===== src/rtl/branch_resolver_if.sv =====
// Branch-resolution bus between the control unit (master) and branch_resolver (slave).
interface branch_resolver_if #(
    parameter int ADDR_W = 32,
    parameter int CNT_W  = 16
);
    logic              start;
    logic              uncond;
    logic [ADDR_W-1:0] pc_in;
    logic [15:0]       offset;
    logic              cond_in;
    logic              clear_counts;
    logic              busy;
    logic              done;
    logic              taken;
    logic              pc_write;
    logic [ADDR_W-1:0] pc_target;
    logic [CNT_W-1:0]  taken_count;
    logic [CNT_W-1:0]  total_count;

    modport master (
        output start, uncond, pc_in, offset, cond_in, clear_counts,
        input  busy, done, taken, pc_write, pc_target, taken_count, total_count
    );

    modport slave (
        input  start, uncond, pc_in, offset, cond_in, clear_counts,
        output busy, done, taken, pc_write, pc_target, taken_count, total_count
    );
endinterface


===== src/rtl/branch_resolver.sv =====
// Multicycle branch resolver: latches branch context, computes the target, samples the
// selected condition, pulses a PC write when taken and keeps saturating statistics.
module branch_resolver #(
    parameter int ADDR_W = 32,
    parameter int CNT_W  = 16
) (
    input  logic               clk,
    input  logic               reset,
    branch_resolver_if.slave   bus
);

    typedef enum logic [2:0] {
        S_IDLE  = 3'd0,
        S_CALC  = 3'd1,
        S_EVAL  = 3'd2,
        S_WRITE = 3'd3,
        S_DONE  = 3'd4
    } state_e;

    state_e            state_q, state_d;
    logic [ADDR_W-1:0] pc_q, pc_d;
    logic [15:0]       offset_q, offset_d;
    logic              uncond_q, uncond_d;
    logic              taken_q, taken_d;
    logic [ADDR_W-1:0] target_q, target_d;
    logic [CNT_W-1:0]  tcnt_q, tcnt_d;
    logic [CNT_W-1:0]  ncnt_q, ncnt_d;
    logic              busy_q, busy_d;
    logic              done_q, done_d;
    logic              pc_write_q, pc_write_d;
    logic              eval_t_s;

    function automatic logic [CNT_W-1:0] sat_inc(input logic [CNT_W-1:0] v);
        if (v == {CNT_W{1'b1}}) begin
            sat_inc = v;
        end else begin
            sat_inc = v + {{(CNT_W-1){1'b0}}, 1'b1};
        end
    endfunction

    // Next-state, datapath and Moore output decode
    always_comb begin
        state_d    = state_q;
        pc_d       = pc_q;
        offset_d   = offset_q;
        uncond_d   = uncond_q;
        taken_d    = taken_q;
        target_d   = target_q;
        tcnt_d     = tcnt_q;
        ncnt_d     = ncnt_q;
        eval_t_s   = uncond_q | bus.cond_in;

        case (state_q)
            S_IDLE: begin
                if (bus.start) begin
                    pc_d     = bus.pc_in;
                    offset_d = bus.offset;
                    uncond_d = bus.uncond;
                    taken_d  = 1'b0;
                    state_d  = S_CALC;
                end else begin
                    state_d  = S_IDLE;
                end
            end
            S_CALC: begin
                // Word offset: sign-extend then scale by 4; wrap-around is intended.
                target_d = pc_q + {{(ADDR_W-18){offset_q[15]}}, offset_q, 2'b00};
                state_d  = S_EVAL;
            end
            S_EVAL: begin
                taken_d = eval_t_s;
                ncnt_d  = sat_inc(ncnt_q);
                if (eval_t_s) begin
                    tcnt_d  = sat_inc(tcnt_q);
                    state_d = S_WRITE;
                end else begin
                    state_d = S_DONE;
                end
            end
            S_WRITE: state_d = S_DONE;
            S_DONE:  state_d = S_IDLE;
            default: state_d = S_IDLE;
        endcase

        // A clear beats a same-cycle increment.
        if (bus.clear_counts) begin
            tcnt_d = {CNT_W{1'b0}};
            ncnt_d = {CNT_W{1'b0}};
        end else begin
            tcnt_d = tcnt_d;
            ncnt_d = ncnt_d;
        end

        busy_d     = (state_d != S_IDLE);
        done_d     = (state_d == S_DONE);
        pc_write_d = (state_d == S_WRITE);
    end

    // State and registered output flops
    always_ff @(posedge clk or negedge reset) begin
        if (!reset) begin
            state_q    <= S_IDLE;
            pc_q       <= {ADDR_W{1'b0}};
            offset_q   <= 16'h0000;
            uncond_q   <= 1'b0;
            taken_q    <= 1'b0;
            target_q   <= {ADDR_W{1'b0}};
            tcnt_q     <= {CNT_W{1'b0}};
            ncnt_q     <= {CNT_W{1'b0}};
            busy_q     <= 1'b0;
            done_q     <= 1'b0;
            pc_write_q <= 1'b0;
        end else begin
            state_q    <= state_d;
            pc_q       <= pc_d;
            offset_q   <= offset_d;
            uncond_q   <= uncond_d;
            taken_q    <= taken_d;
            target_q   <= target_d;
            tcnt_q     <= tcnt_d;
            ncnt_q     <= ncnt_d;
            busy_q     <= busy_d;
            done_q     <= done_d;
            pc_write_q <= pc_write_d;
        end
    end

    assign bus.busy        = busy_q;
    assign bus.done        = done_q;
    assign bus.pc_write    = pc_write_q;
    assign bus.taken       = taken_q;
    assign bus.pc_target   = target_q;
    assign bus.taken_count = tcnt_q;
    assign bus.total_count = ncnt_q;

endmodule

===== src/flat_wrapper.sv =====
// flat-port wrapper written by rule: the top's interface ports become plain ports
module branch_resolver_flat 
#(
    parameter int ADDR_W = 32,
    parameter int CNT_W  = 16
)
  (clk, reset, bus_start, bus_uncond, bus_pc_in, bus_offset, bus_cond_in, bus_clear_counts, bus_busy, bus_done, bus_taken, bus_pc_write, bus_pc_target, bus_taken_count, bus_total_count);
  branch_resolver_if #(.ADDR_W(ADDR_W), .CNT_W(CNT_W)) bus_i ();
  input  logic clk;
  input  logic reset;
  input wire logic [$bits(bus_i.start)-1:0] bus_start;
  input wire logic [$bits(bus_i.uncond)-1:0] bus_uncond;
  input wire logic [$bits(bus_i.pc_in)-1:0] bus_pc_in;
  input wire logic [$bits(bus_i.offset)-1:0] bus_offset;
  input wire logic [$bits(bus_i.cond_in)-1:0] bus_cond_in;
  input wire logic [$bits(bus_i.clear_counts)-1:0] bus_clear_counts;
  output wire logic [$bits(bus_i.busy)-1:0] bus_busy;
  output wire logic [$bits(bus_i.done)-1:0] bus_done;
  output wire logic [$bits(bus_i.taken)-1:0] bus_taken;
  output wire logic [$bits(bus_i.pc_write)-1:0] bus_pc_write;
  output wire logic [$bits(bus_i.pc_target)-1:0] bus_pc_target;
  output wire logic [$bits(bus_i.taken_count)-1:0] bus_taken_count;
  output wire logic [$bits(bus_i.total_count)-1:0] bus_total_count;
  assign bus_i.start = bus_start;
  assign bus_i.uncond = bus_uncond;
  assign bus_i.pc_in = bus_pc_in;
  assign bus_i.offset = bus_offset;
  assign bus_i.cond_in = bus_cond_in;
  assign bus_i.clear_counts = bus_clear_counts;
  assign bus_busy = bus_i.busy;
  assign bus_done = bus_i.done;
  assign bus_taken = bus_i.taken;
  assign bus_pc_write = bus_i.pc_write;
  assign bus_pc_target = bus_i.pc_target;
  assign bus_taken_count = bus_i.taken_count;
  assign bus_total_count = bus_i.total_count;
  branch_resolver #(.ADDR_W(ADDR_W), .CNT_W(CNT_W)) u_core (.clk(clk), .reset(reset), .bus(bus_i));
endmodule

===== config.mk =====
export PLATFORM = ihp-sg13g2
export DESIGN_NAME = branch_resolver_flat
export DESIGN_NICKNAME = d
export VERILOG_FILES = /design/src/rtl/branch_resolver_if.sv /design/src/rtl/branch_resolver.sv /design/src/flat_wrapper.sv
export SDC_FILE = /design/constraint.sdc
export NUM_CORES = 1
export LEC_CHECK = 0
export BUFFER_PORTS_ARGS = -buffer_cell sg13g2_buf_1
export CAP_MARGIN = 20
export CELL_PAD_IN_SITES_DETAIL_PLACEMENT = 0
export CELL_PAD_IN_SITES_GLOBAL_PLACEMENT = 1
export CORE_MARGIN = 20
export CORE_UTILIZATION = 49
export DETAILED_ROUTE_END_ITERATION = 8
export PLACE_DENSITY_LB_ADDON = 0.1
export SYNTH_ARGS = -nofsm -noshare
export SYNTH_HDL_FRONTEND = slang
export SYNTH_SLANG_ARGS = --single-unit

===== constraint.sdc =====
create_clock -name clk -period 4.62 [get_ports clk]
set_input_delay 1.155 -clock clk [delete_from_list [all_inputs] [get_ports clk]]
set_output_delay 1.155 -clock clk [all_outputs]
set_load 0.05 [all_outputs]

==> metrics.csv <==
metric,value,unit
status,finished with violations,
failing checks,fanout limit,
syn nets,671,
Final Cycle Share,48.78,%
Max Root-Sink Buffers,3,
sequential share of the synthesized area,51.81,%
Via Count,4654,
clock transition at the registers of the reported paths,0.02,ns
WL per Instance,26.94,um
Final Setup Violations,0,
PwrDens,382.1,nW/um^2
Metal4 wire len,192,um
Taps Inserted,0,
GRT overflow,0,
Via density,5.884,
Global Route Metal4 Usage,0,%
PostCTS Resize Cnt,0,
io pins,122,
TNS Setup,0,ns
CTS root buf,buf_8,
Fillers,1137,
worst slew pin tran,0.4517,ns
Rel. slew slack,81.98,%
final period demand of the worst path,2.254,ns
number of DRC markers in iteration 0,187,
Metal3 Usage GRT,12.32,%
first-pass GRT wire length,33720,um
Die X,191.5,um
GP Congestion,0.5378,
hold bufs inserted after CTS,0,
Yosys reg bits,119,
clock tree from TritonCTS,built,
ys flop type,dfrbpq_1,
GRT Overall Usage,8.128,%
Antenna Cells,0,
Area growth syn-to-layout,20.28,%
die height,191.5,um
routed wl Metal3,9197,um
Clock Skew,0.004366,ns
core footprint,22290,um^2
leading area contributor after synthesis,dfrbpq_1,
Finished Core Util,60.72,%
Skew-Pair Late Insertion Delay,0.37,ns
WL final,21310,um
post-synthesis cell type count,34,
Leak Pwr,0.6403,uW
CP arrival,2.50,ns
Synth Instances,617,
GR Util Metal2,21.23,%
Slew Limit Fails,0,
Netlist Area Pre-Place,11250,um^2
top post-synthesis cells by area,"dfrbpq_1 (52%), mux2_1 (9.7%), xnor2_1 (5.0%), nand2_1 (3.5%), nor2_1 (3.5%)",
die area,36690,um^2
vias in the first global route,5027,
Post-DP HPWL,16540,um
crit-path max FO,7,
Ys Warns,1,
Synth top area share,51.81,%
Peak VDD IR,5512,uV
syn_area_per_cell,18.24,um^2
Setup crit end kind,flop,
worst min-delay path class,flop to flop,
"Power, Total",5172,uW
initial antenna violation count,0,
Max Cap Viol,0,
Worst Setup Start Kind,flop,
FMAX,443.8,MHz
share of cells above drive strength 1,7.080,%
Post-CTS Setup Inserts,0,
FP Rows,39,
Sink Count,119,
router iterations before antenna repair,4,
wl on Metal2,11920,um
htree depth,5,
initial core utilization,50.48,%
"Hold Vio Cnt, Final",0,
WS Path Type,flop to flop,
Required @ worst endpoint,4.87,ns
max-fanout violation count,1,
final net count,838,
GR peak layer,Metal2,
total CTS buffers,49,
DRC violations left,0,
input/output buffers,121,
unrepaired setup endpoints after global routing,false,
largest net degree at the start of global routing,17,
post-route ant nets,0,
==> cell usage after synthesis, types with 6 or more instances <==
master / count
and2_1: 12
xor2_1: 27
xnor2_1: 39
buf_2: 7
mux2_1: 60
inv_1: 23
a221oi_1: 8
a21o_1: 6
nor2b_1: 8
nand3_1: 24
nand2b_1: 8
o21ai_1: 36
nor3_1: 13
a21oi_1: 20
or2_1: 7
nor2_1: 54
nand2_1: 55
nand4_1: 9
a22oi_1: 10
dfrbpq_1: 119
buf_1: 31
==> cells by family after synthesis <==
| group | share of synthesized area (%) |
|---|---|
| AND/OR/NAND/NOR | 17.35 |
| multiplexers | 9.852 |
| XOR/XNOR | 8.514 |
| flip-flops | 51.81 |
| AO/OA/AOI/OAI | 7.317 |
| buffers and inverters | 5.160 |
==> placed cells by master (no fill, tap or decap), drive strengths merged <==
cell type,synthesis,routed
nand2b,8,8
nand2,55,55
or4,3,3
inv,23,32
and3,5,5
a221oi,8,8
a22oi,10,10
buf,47,212
xnor2,39,39
a21o,6,6
xor2,27,27
or2,7,7
nand3,24,24
nor2,54,54
nor2b,9,9
dfrbpq,119,119
and2,12,12
or3,4,4
nor4,6,6
o21ai,36,36
nand4,9,9
nand3b,5,5
mux2,61,61
nor3,14,14
and4,5,5
a21oi,21,21
==> sequential cells by signal, summed over array words and instances (netlist names), 2 cells and up <==
register / flops
u_core.bus.pc_target: 32
u_core.pc_q: 32
u_core.bus.taken_count: 16
u_core.bus.total_count: 16
u_core.offset_q: 16
u_core.state_q: 2
==> area by class of cell <==
class | instances | area, um^2 | share of cell area [%]
Sequential cell | 119 | 5830 | 43.07
Inverter | 23 | 125.2 | 0.9249
Timing Repair Buffer | 163 | 1185 | 8.753
Clock buffer | 49 | 1504 | 11.11
Multi-Input combinational cell | 428 | 4843 | 35.78
Clock inverter | 9 | 48.99 | 0.3619
==> worst paths after layout <==
check / slack, ns / to / cells past startpoint / startpoint
setup / recovery: 2.37 / u_core.bus.pc_target[29]$_DFFE_PN0P_ / 9 / u_core.pc_q[2]$_DFFE_PN0P_
setup reg to reg: 2.37 / u_core.bus.pc_target[29]$_DFFE_PN0P_ / 9 / u_core.pc_q[2]$_DFFE_PN0P_
hold reg to reg: 0.28 / u_core.bus.pc_target[14]$_DFFE_PN0P_ / 2 / u_core.bus.pc_target[14]$_DFFE_PN0P_
max in group asynchronous: 2.56 / u_core.pc_q[15]$_DFFE_PN0P_ / 5 / reset
min in group asynchronous: 1.08 / u_core.offset_q[0]$_DFFE_PN0P_ / 1 / reset
hold / removal: 0.28 / u_core.bus.pc_target[14]$_DFFE_PN0P_ / 2 / u_core.bus.pc_target[14]$_DFFE_PN0P_
==> through the flow <==
step,area [um^2],hold WS (ns),setup WS (ns),std cells
after floorplan,11250,0.2820,2.347,617
after global placement,11980,0.2680,2.116,733
after detailed placement,11980,0.2744,2.033,733
after CTS,13540,0.2816,2.337,791
after global routing,13540,0.2945,2.141,791
final,13540,0.2791,2.366,791
==> worst max-delay path, stage by stage, from the launching register on <==
cell	delay (ns)
dfrbpq_1	0.22
nand3_1	0.13
a221oi_1	0.23
o21ai_1	0.29
a221oi_1	0.46
a221oi_1	0.34
and2_1	0.16
a22oi_1	0.09
xor2_1	0.13
o21ai_1	0.07
==> routing by layer <==
metal   vias up  part of all wire, %
Metal1     2540                    -
Metal3       41                   43
Metal2     2073                   56
Metal4        0                 0.90
Metal5        -                    0
==> report_power, final <==
| part | switching, uW | total [uW] | internal, uW |
|---|---|---|---|
| sequential | 252 | 2190 | 1940 |
| clock | 407 | 1440 | 1030 |
| combinational | 902 | 1550 | 646 |
| total | 1560 | 5170 | 3610 |
Power figures use the tool's default switching activity.
